`src/rtl/dac_wave_gen_if.sv`:
```
// Sample stream between the waveform generator and the DAC serialiser stage.
// The generator is the master; the DAC stage returns sample_ready.
interface dac_wave_gen_if;
    logic [7:0] sample_out;
    logic       sample_valid;
    logic       sample_ready;

    modport master (output sample_out, output sample_valid, input sample_ready);
    modport slave  (input sample_out, input sample_valid, output sample_ready);
endinterface

```
`src/rtl/dac_wave_gen.sv`:
```
// DAC waveform generator: phase-accumulator triangle/saw/square or host FIFO
// samples, delivered one per load/hold handshake with a one-cycle bubble.
module dac_wave_gen #(
    parameter int PHASE_W    = 16,
    parameter int FIFO_DEPTH = 4
) (
    input  logic               clk_in,
    input  logic               rst_n,
    input  logic [1:0]         wave_sel,
    input  logic [PHASE_W-1:0] freq_step,
    input  logic               host_wr,
    input  logic [7:0]         host_data,
    input  logic               clr_flags,
    dac_wave_gen_if.master     smp,
    output logic               host_full,
    output logic [2:0]         fifo_level,
    output logic               overflow,
    output logic [7:0]         underrun_cnt
);

    localparam int PTR_W = (FIFO_DEPTH > 1) ? $clog2(FIFO_DEPTH) : 1;

    typedef enum logic {S_LOAD, S_HOLD} state_t;

    state_t             state;
    logic [PHASE_W-1:0] phase;
    logic [7:0]         last_host;
    logic [7:0]         fifo_mem [FIFO_DEPTH];
    logic [PTR_W-1:0]   rd_ptr;
    logic [PTR_W-1:0]   wr_ptr;
    logic [2:0]         level;

    logic       fifo_empty;
    logic       fifo_full;
    logic       host_load;
    logic       do_push;
    logic       do_pop;
    logic       underrun;
    logic [7:0] p;
    logic [7:0] wave_val;

    assign fifo_empty = (level == 3'd0);
    assign fifo_full  = (level == 3'(FIFO_DEPTH));
    assign host_full  = fifo_full;
    assign fifo_level = level;

    assign host_load = (state == S_LOAD) && (wave_sel == 2'd3);
    assign do_pop    = host_load && !fifo_empty;
    assign underrun  = host_load && fifo_empty;
    assign do_push   = host_wr && !fifo_full;

    assign p = phase[PHASE_W-1 -: 8];

    function automatic logic [PTR_W-1:0] ptr_next(input logic [PTR_W-1:0] ptr);
        return (ptr == PTR_W'(FIFO_DEPTH - 1)) ? '0 : ptr + PTR_W'(1);
    endfunction

    always_comb begin
        // NOTE: give every always_comb output a default first so no path can infer a latch.
        wave_val = p;
        case (wave_sel)
            2'd0:    wave_val = p[7] ? ~{p[6:0], 1'b0} : {p[6:0], 1'b0};
            2'd2:    wave_val = p[7] ? 8'hFF : 8'h00;
            2'd3:    wave_val = fifo_empty ? last_host : fifo_mem[rd_ptr];
            default: wave_val = p;
        endcase
    end

    // NOTE: storage is not reset; pointers and level alone say which entries are valid.
    always_ff @(posedge clk_in) begin
        if (do_push) fifo_mem[wr_ptr] <= host_data;
    end

    // NOTE: all sequential state uses non-blocking assignment so every register sees pre-edge values.
    always_ff @(posedge clk_in or negedge rst_n) begin
        if (!rst_n) begin
            state            <= S_LOAD;
            smp.sample_out   <= 8'h00;
            smp.sample_valid <= 1'b0;
            phase            <= '0;
            last_host        <= 8'h00;
            rd_ptr           <= '0;
            wr_ptr           <= '0;
            level            <= 3'd0;
            overflow         <= 1'b0;
            underrun_cnt     <= 8'h00;
        end else begin
            case (state)
                S_LOAD: begin
                    smp.sample_out   <= wave_val;
                    smp.sample_valid <= 1'b1;
                    state            <= S_HOLD;
                    // Host mode freezes the accumulator so synthetic modes resume in phase.
                    if (wave_sel != 2'd3) phase <= phase + freq_step;
                    if (do_pop) last_host <= wave_val;
                end
                S_HOLD: begin
                    if (smp.sample_ready) begin
                        smp.sample_valid <= 1'b0;
                        state            <= S_LOAD;
                    end
                end
                default: state <= S_LOAD;
            endcase

            if (do_push) wr_ptr <= ptr_next(wr_ptr);
            if (do_pop)  rd_ptr <= ptr_next(rd_ptr);

            case ({do_push, do_pop})
                2'b10:   level <= level + 3'd1;
                2'b01:   level <= level - 3'd1;
                default: level <= level;
            endcase

            // A full FIFO drops the write even if a pop frees a slot on the same edge.
            if (clr_flags)                overflow <= 1'b0;
            else if (host_wr && fifo_full) overflow <= 1'b1;

            if (clr_flags)                                underrun_cnt <= 8'h00;
            else if (underrun && underrun_cnt != 8'hFF)   underrun_cnt <= underrun_cnt + 8'd1;
        end
    end

endmodule

```
`src/flat_wrapper.sv`:
```
// flat-port wrapper written by rule: the top's interface ports become plain ports
module dac_wave_gen_flat 
#(
    parameter int PHASE_W    = 16,
    parameter int FIFO_DEPTH = 4
)
  (clk_in, rst_n, wave_sel, freq_step, host_wr, host_data, clr_flags, host_full, fifo_level, overflow, underrun_cnt, smp_sample_out, smp_sample_valid, smp_sample_ready);
  dac_wave_gen_if smp_i ();
  input  logic clk_in;
  input  logic rst_n;
  input  logic [1:0] wave_sel;
  input  logic [PHASE_W-1:0] freq_step;
  input  logic host_wr;
  input  logic [7:0] host_data;
  input  logic clr_flags;
  output logic host_full;
  output logic [2:0] fifo_level;
  output logic overflow;
  output logic [7:0] underrun_cnt;
  output wire logic [$bits(smp_i.sample_out)-1:0] smp_sample_out;
  output wire logic [$bits(smp_i.sample_valid)-1:0] smp_sample_valid;
  input wire logic [$bits(smp_i.sample_ready)-1:0] smp_sample_ready;
  assign smp_sample_out = smp_i.sample_out;
  assign smp_sample_valid = smp_i.sample_valid;
  assign smp_i.sample_ready = smp_sample_ready;
  dac_wave_gen #(.PHASE_W(PHASE_W), .FIFO_DEPTH(FIFO_DEPTH)) u_core (.clk_in(clk_in), .rst_n(rst_n), .wave_sel(wave_sel), .freq_step(freq_step), .host_wr(host_wr), .host_data(host_data), .clr_flags(clr_flags), .smp(smp_i), .host_full(host_full), .fifo_level(fifo_level), .overflow(overflow), .underrun_cnt(underrun_cnt));
endmodule
```
`config.mk`:
```
export PLATFORM = asap7
export DESIGN_NAME = dac_wave_gen_flat
export DESIGN_NICKNAME = d
export VERILOG_FILES = /design/src/rtl/dac_wave_gen_if.sv /design/src/rtl/dac_wave_gen.sv /design/src/flat_wrapper.sv
export SDC_FILE = /design/constraint.sdc
export NUM_CORES = 1
export LEC_CHECK = 0
export BUFFER_PORTS_ARGS = -buffer_cell BUFx2_ASAP7_75t_R
export CORE_ASPECT_RATIO = 1.4
export CORE_UTILIZATION = 50
export CORNER = BC
export DETAILED_ROUTE_END_ITERATION = 16
export PLACE_DENSITY = 0.73
export SLEW_MARGIN = 5
export SYNTH_ARGS = -nofsm -noshare
export SYNTH_HDL_FRONTEND = slang
export SYNTH_SLANG_ARGS = --single-unit
```
`constraint.sdc`:
```
# times in ps, capacitances in fF
create_clock -name clk_in -period 205 [get_ports clk_in]
set_input_delay 41 -clock clk_in [delete_from_list [all_inputs] [get_ports clk_in]]
set_output_delay 41 -clock clk_in [all_outputs]
set_load 0.5 [all_outputs]
```
# Word-level counts from Yosys, hierarchy flattened
# Memories as Yosys holds them, arrays and structs flattened.
# Cells that the tools add are included.
op_classes:
  addsub: 6
  eq_ne: 10
  mux: 17
  bitwise: 2
  reduce_logical: 15
ops:
  columns: ["op", "n"]
  rows:
  - ["$mux 8", 5]
  - ["$pmux 8 s3", 1]
  - ["$add 16x16->16", 1]
  - ["$eq 2x2->1 const B", 5]
  - ["$add 8x1->8 const B", 1]
  - ["$ne 8x8->1 const B", 1]
  - ["$not 8->8", 1]
  - ["$logic_and 1x1->1", 6]
  - ["$mux 1", 6]
  - ["$pmux 3 s2", 1]
  - ["$reduce_bool 2->1", 3]
  - ["$add 2x1->2 const B", 2]
  - ["$mux 2", 2]
  - ["$ne 2x2->1 const B", 2]
  - ["$pmux 1 s2", 2]
  - ["$reduce_and 2->1", 2]
  - ["$add 3x1->3 const B", 1]
  - ["$eq 3x3->1 const B", 1]
  - ["$logic_not 3->1", 1]
  - ["$sub 3x1->3 const B", 1]
  - ["$eq 2x1->1 const B", 1]
  - ["$logic_not 1->1", 2]
  - ["$logic_not 2->1", 1]
  - ["$not 1->1", 1]
word_totals:
  ff_bits: 50
  ramBits: 32
  input_bits: 31
  out_inout_bits: 22
  wordCells: 61
  memories: 1
memory_table:
  columns: ["memory", "depth", "word_bits", "rd", "rd_ports_with_merged_regs", "wr", "line", "source"]
  rows:
  - ["u_core.fifo_mem", 4, 8, 1, 0, 1, "dac_wave_gen.sv:28", "logic [7:0] fifo_mem [FIFO_DEPTH];"]

# Longest topological paths before layout
# Gate-level depths: netlist of run 1.
logic_depth:
  word_depth: 6
  depth_mapped: 10
  depth_no_buf: 10

# Worst setup path before layout of run 1
# No wires, ideal clock.
synth_path:
  path_kind: "register -> register"
  from: "register u_core.phase[4]"
  to: "register u_core.phase[15]"
  setup_ps: 15.4
  t_arrival_ps: 213.7
  t_required_ps: 189.6
  path_slack_ps: -24.1
  stages_incl_launch_ff: 9
  n_path_buf: 0
  period_less_slack_ps: 229.1
  path_cell_list: "DFFASRHQNx1 -> XOR2x2 -> OR2x2 -> OR4x1 -> AO21x2 -> AO21x1 -> NAND3x1 -> AND3x1 -> XNOR2x1"
synth_between:
  elab_chain_len: 1
synth_rtl:
  columns: ["element", "line", "source"]
  rows:
  - ["start: declaration", "dac_wave_gen.sv:26", "logic [PHASE_W-1:0] phase;"]
  - ["start signal: assignment", "dac_wave_gen.sv:94", "if (wave_sel != 2'd3) phase <= phase + freq_step;"]
  - ["$add 16x16->16", "dac_wave_gen.sv:94", null]
# No other way between the ends.
# A chain may end at the register's enable or synchronous reset.

# Worst setup path in the final report of run 1
layout_path:
  from: "register u_core.phase[0]"
  to: "register u_core.phase[12]"
# The elaborated chain is that of the path after synthesis.

==> results of run 1 <==
-- power by group --
group	leakage, nW	switching, mW	internal (mW)
combinational	40.9	0.979	1.35
sequential	10.7	0.222	1.01
clock	1.33	0.225	0.166
-- worst reg2reg max path: stages (launching register included) --
cell	delay [ps]
DFFASRHQNx1	49
NOR2x1	14
FAx1	19
MAJx2	26
OR4x1	27
AND2x2	18
OA21x2	20
INVx1	11
OR4x1	14
AND3x1	18
-- path summary, 6_finish.rpt --
check	to	slack (ps)	cells past startpoint
min in group clk_in	u_core.fifo_mem[1][6]$_DFFE_PP_	7	2
max in group asynchronous	u_core.smp.sample_valid$_DFFE_PN0P_	178	2
min reg2reg	u_core.smp.sample_valid$_DFFE_PN0P_	38	1
max	u_core.phase[12]$_DFFE_PN0P_	-23	9
max reg2reg	u_core.phase[12]$_DFFE_PN0P_	-23	9
min	u_core.phase[13]$_DFFE_PN0P_	6	2
-- layout make-up --
type	instances	area, um2
Inverter	71	3.16
Tap cell	106	3.09
Timing Repair Buffer	137	12.0
Tie cell	50	2.19
Clock inverter	5	0.656
Fill cell	808	54.6
Clock buffer	11	1.27
Sequential cell	82	28.3
Multi-Input combinational cell	392	41.6
-- registers in the layout, summed over array words and instances, names as in the netlist --
signal                   flops
u_core.fifo_mem             32
u_core.phase                16
u_core.last_host             8
u_core.smp.sample_out        8
u_core.underrun_cnt          8
u_core.fifo_level            3
u_core.rd_ptr                2
u_core.wr_ptr                2
u_core.overflow              1
u_core.smp.sample_valid      1
u_core.state                 1
-- metal layers --
| metal | track usage (%) | vias to the layer above |
|---|---|---|
| M1 | - | 2170 |
| M2 | 18.1 | 2959 |
| M3 | 20.3 | 211 |
| M4 | 1.45 | 45 |
| M5 | 3.06 | 0 |
| M6 | 0 | 0 |
| M7 | 0 | - |
-- timing repair --
action                                  CTS  global route
cloned                                    0             3
gates resized for setup                   2             8
endpoints found under the hold margin     3             0
pin swaps                                 4            15
setup buffers                             2             2
endpoints found under the setup margin   10            25
hold buffers                              2             0
-- Yosys cell counts --
master | count | share of area (%)
OA222x2 | 1 | 0.23
DFFHQNx1 | 32 | 13
AND4x1 | 3 | 0.41
XNOR2x1 | 10 | 2.3
OR2x2 | 9 | 1.1
AO21x2 | 1 | 0.14
DFFASRHQNx1 | 50 | 25
NAND2x1 | 36 | 4.2
AND5x1 | 3 | 0.47
BUFx2 | 20 | 2.0
OA21x2 | 22 | 3.0
XOR2x2 | 4 | 0.86
MAJx2 | 7 | 1.2
OR4x1 | 8 | 1.1
AOI221x1 | 1 | 0.27
AOI211x1 | 5 | 1.2
BUFx3 | 5 | 0.59
AO21x1 | 74 | 8.7
OR5x1 | 2 | 0.31
NOR2x1 | 60 | 7.0
AOI21x1 | 5 | 0.78
AND2x4 | 1 | 0.20
OAI21x1 | 12 | 1.9
NAND3x1 | 1 | 0.22
AND3x1 | 17 | 2.0
FAx1 | 1 | 0.27
OR3x1 | 17 | 2.0
AO211x2 | 3 | 0.94
AND2x2 | 31 | 3.6
AO22x1 | 5 | 0.88
TIEHIx1 | 1 | 0.059
XNOR2x2 | 28 | 6.0
INVx1 | 71 | 4.2
AO32x1 | 1 | 0.16
OA211x2 | 24 | 3.8
-- through the flow --
step / area [um2] / TNS [ps] / util [%] / cells
2_1_floorplan: 76.9 / -158 / - / 620
3_3_place_gp: 89.2 / -259 / 60.7 / 829
3_5_place_dp: 89.2 / -274 / 60.7 / 829
4_1_cts: 91.5 / -167 / 62.3 / 849
5_1_grt: 92.2 / -293 / 62.8 / 854
6_report: 92.2 / -183 / 62.8 / 854
-- logic make-up (layout without fill, tap and decap cells) --
group	after synthesis	count (layout)
xor+xnor	42	42
simple gates	188	188
buf+inv	96	224
fa+ha+maj	8	8
compound gates	154	154
other cells	1	50
flops	82	82
==> impl_metrics.tcl, run 1 <==
set metrics [dict create \
    topRoutingLayerUsed "M5" \
    crit_type "reg -> reg" \
    syn-mean-instance-area_um2 0.131 \
    htreeDepth 3 \
    clockBufferDepth 2 \
    path_clk_slew_ps 21 \
    synth_fa_ha_area_share_pct 1.51 \
    slowest_delay_ps 49 \
    m2_length_um 487 \
    die_h_um 16.4 \
    rsz0062_at_grt "true" \
    fp.coreArea_um2 147 \
    arrival_ps 263 \
    ant_nets 0 \
    cp_max_fo 2 \
    die-area_um2 203 \
    synth_area_um2 74.5 \
    num_vias 5385 \
    hold_viol 0 \
    routed-wl-m4_um 83 \
    path_buf_inv 1 \
    dr.pass1.iters 3 \
    drive_gt1_share_pct 39.2 \
    vias_per_cell 6.31 \
    period_minus_slack_ps 228 \
    root_buffer "BUFx4" \
    die_w_um 12.3 \
    worstMarginPinSlew_ps 74.2 \
    routedWlPerCell_um 1.67 \
    fin_crit_sh_pct 111 \
    setup_slack_ps -23.1 \
    yosysWarnings 1 \
    synth_xor_area_share_pct 9.23 \
    relSlewSlack_pct 76.8 \
    final_cell_mix "AO21x1 (74), BUFx3 (71), INVx1 (67)" \
    final_nets 775 \
    yosysSeqAreaShare_pct 37.9 \
    synth-simple-area-share_pct 22.6 \
    grt_start_max_net_pins 51 \
    crit_required_ps 240 \
    drc_errors 0 \
    worst_hold_slack_ps 5.95 \
    cp_top_family "simple AND/OR/NAND/NOR gates" \
    startpoint_type "flip-flop" \
    cp_slowest_cell "DFFASRHQNx1" \
    grt_usage_pct 8.89 \
    area_delta_synth_final_pct 23.7 \
    syn_inst 571 \
    grt_pass1_wl_um 2360 \
    initial_core_util_pct 50.8 \
    synth_compound_area_share_pct 21.9 \
    first_global_vias 5208 \
    violations "negative setup slack" \
    cp-startpoint "u_core.phase[0]$_DFFE_PN0P_" \
    leakagePower_nw 52.9 \
    synth.distinct_cells 35 \
    rows 53 \
    grt.overflow.total 0 \
    rr_startpoint "u_core.phase[0]$_DFFE_PN0P_" \
    skew_ps 3.46 \
    gp_congestion 0.534 \
    fmax_ghz 4.38 \
    diodes 0 \
    hold_path.class "in -> async" \
    dr_wl_m3_um 798 \
    ys_ff_latch 82 \
    cp_cell_sequence "NOR2x1, FAx1, MAJx2, OR4x1, AND2x2, OA21x2, INVx1, OR4x1, AND3x1" \
    power.density_nw_per_um2 42900 \
    numCtsBuffers 9 \
    status "complete, but fails checks" \
    post-place-ws_ps -37.2 \
    drt_iter0_markers 105 \
    totalWireLength_um 1420 \
    drv_cap 0 \
    finalMaxSlewViolations 0 \
    hpwlAfterDp_um 1100 \
    peakVddDrop_v 0.0127 \
    setup_violations 14 \
    insertion_delay_ps 49 \
    final_common_cell "AO21x1" \
    cts_tree "built" \
    ios 53 \
    crit_top_cell "OR4x1" \
    clock_sinks 82 \
    endpoint_kind "flip-flop" \
    synth_comb_area_leader "simple AND/OR/NAND/NOR gates" \
    io_buffer_count 52 \
    power_mw 3.96 \
]
Power figures use the tool's default switching activity.
==> run 2, diff against run 1 <==
--- a/config.mk
+++ b/config.mk
@@ -11,6 +11,7 @@
 export CORNER = BC
 export DETAILED_ROUTE_END_ITERATION = 16
 export PLACE_DENSITY = 0.73
+export RECOVER_POWER = 100
 export SLEW_MARGIN = 5
 export SYNTH_ARGS = -nofsm -noshare
 export SYNTH_HDL_FRONTEND = slang
==> run 2 against run 1 <==
Effect of this change: the run still ends with negative setup slack unresolved; final cell count did not move; critical path depth is 1 lower; core utilization shrank 0.38 points; first-iteration DRC count fell by 0.95%; flip-flop and latch count unchanged; largest cell class unchanged.
==> impl_metrics.tcl, run 2 (same netlist as run 1, synthesis figures left out) <==
set metrics [dict create \
    power.density_nw_per_um2 42900 \
    io_buffer_count 52 \
    p_seq_share_pct 31.3 \
    grt.overflow.total 0 \
    numCtsBuffers 9 \
    area_delta_synth_final_pct 23.0 \
    cell_internal_pwr_mw 2.51 \
    clockBufferDepth 2 \
    finalMaxSlewViolations 0 \
    path_buf_inv 1 \
    diodes 0 \
    grt_pass1_wl_um 2360 \
    drv_cap 0 \
    largest_reg_flops 32 \
    cp_slowest_cell "DFFASRHQNx1" \
    final_common_cell "AO21x1" \
    vias_per_cell 6.29 \
    period_minus_slack_ps 228 \
    fin_crit_sh_pct 111 \
    fmax_ghz 4.39 \
    crit_type "reg -> reg" \
    cp_max_fo 4 \
    violations "negative setup slack" \
    num_vias 5369 \
    leakagePower_nw 52.0 \
    regMostFlops "u_core.fifo_mem" \
    post-place-ws_ps -37.2 \
    cts_tree "built" \
    endpoint_kind "flip-flop" \
    pwr-share-clk_pct 10.0 \
    hold_path.class "in -> reg" \
    path_clk_slew_ps 21 \
    final_cell_mix "AO21x1 (74), INVx1 (67), BUFx3 (65)" \
    p_switching_mw 1.42 \
    fp.coreArea_um2 147 \
    setup_violations 14 \
    ant_nets 0 \
    fin_util_pct 62.4 \
    arrival_ps 263 \
    grt_usage_pct 8.89 \
    initial_core_util_pct 50.8 \
    totalWireLength_um 1420 \
    swShare_pct 36.1 \
    routedWlPerCell_um 1.67 \
    cp_cell_sequence "BUFx3, OA222x2, OR4x1, AO21x2, AO21x1, NAND3x1, AND3x1, XNOR2x1" \
    insertion_delay_ps 49 \
    slowest_delay_ps 49 \
    skew_ps 3.40 \
    combPwrFrac_pct 58.8 \
    crit_required_ps 240 \
    worstMarginPinSlew_ps 171 \
    peakVddDrop_v 0.0127 \
    htreeDepth 3 \
    root_buffer "BUFx4" \
    die_h_um 16.4 \
    drive_gt1_share_pct 39.0 \
    hold_viol 0 \
    status "complete, but fails checks" \
    die-area_um2 203 \
    largest_registers "u_core.fifo_mem x32, u_core.phase x16" \
    grt_start_max_net_pins 51 \
    rsz0062_at_grt "true" \
    final_nets 775 \
    die_w_um 12.3 \
    relSlewSlack_pct 46.5 \
    ios 53 \
    setup_slack_ps -22.9 \
    dr.pass1.iters 3 \
    drc_errors 0 \
    first_global_vias 5208 \
    drt_iter0_markers 104 \
    cp_top_family "compound AO/OA/AOI/OAI gates" \
    hpwlAfterDp_um 1100 \
    rows 53 \
    gp_congestion 0.534 \
    clock_sinks 82 \
    startpoint_type "flip-flop" \
]
==> run 2: cell types whose count changed in the layout (fill, tap and decap cells not counted) <==
cell / before / now
BUFx2: 54 / 64
BUFx3: 71 / 65
BUFx6f: 10 / 6
AND2x2: 28 / 30
AND2x4: 4 / 2
NAND2x1: 33 / 34
NAND2x2: 3 / 2
==> run 2: power by group through the flow <==
| stage | Combinational, mW | Clock, mW | Sequential (mW) |
|---|---|---|---|
| after floorplan | 1.76 | 0 | 1.26 |
| after global placement | 2.25 | 0 | 1.24 |
| after detailed placement | 2.27 | 0 | 1.24 |
| after CTS | 2.29 | 0.398 | 1.23 |
| after global routing | 2.41 | 0.414 | 1.25 |
| final | 2.31 | 0.392 | 1.23 |
==> run 2: final timing paths <==
kind,end,cells past startpoint,slack [ps],start
max in group asynchronous,u_core.smp.sample_valid$_DFFE_PN0P_,2,138,rst_n
max reg2reg,u_core.phase[15]$_DFFE_PN0P_,8,-23,u_core.phase[0]$_DFFE_PN0P_
max,u_core.phase[15]$_DFFE_PN0P_,8,-23,u_core.phase[0]$_DFFE_PN0P_
min in group asynchronous,u_core.phase[13]$_DFFE_PN0P_,2,37,rst_n
min,u_core.fifo_mem[1][6]$_DFFE_PP_,2,7,host_data[6]
min reg2reg,u_core.smp.sample_valid$_DFFE_PN0P_,1,38,u_core.smp.sample_valid$_DFFE_PN0P_
==> run 2: metrics by stage <==
step                area [um2]  instances  TNS, ps  power, mW  hold WS [ps]
global route              91.7        854     -313       4.07          5.06
CTS                       91.5        849     -167       3.92          6.55
detailed placement        89.2        829     -274       3.51          38.3
global placement          89.2        829     -259       3.49          38.1
finish                    91.7        854     -184       3.93          7.01
floorplan                 76.9        620     -158       3.02          24.1
==> run 2: final cells by class <==
cell class / count / area (um2)
fillers: 816 / 55.1
multi-input cells: 392 / 41.4
flip-flops and latches: 82 / 28.3
repair buffers: 137 / 11.6
inverters: 71 / 3.16
well taps: 106 / 3.09
tie cells: 50 / 2.19
clock buffers: 11 / 1.27
clock inverters: 5 / 0.656
==> run 2: timing repair <==
action | in CTS | in global routing
pin swaps | 4 | 15
setup buffers | 2 | 2
hold buffers | 2 | 0
endpoints found under the hold margin | 3 | 0
gates resized for setup | 2 | 8
gates cloned | 0 | 3
setup endpoints to repair | 10 | 25
==> run 2: per-layer routing <==
metal	wire length, um	GRT usage (%)	part of all wire (%)
M7	0	0	0
M6	0	0	0
M5	54	3.06	3.8
M4	84	1.45	5.9
M3	798	20.3	56
M2	487	18.1	34
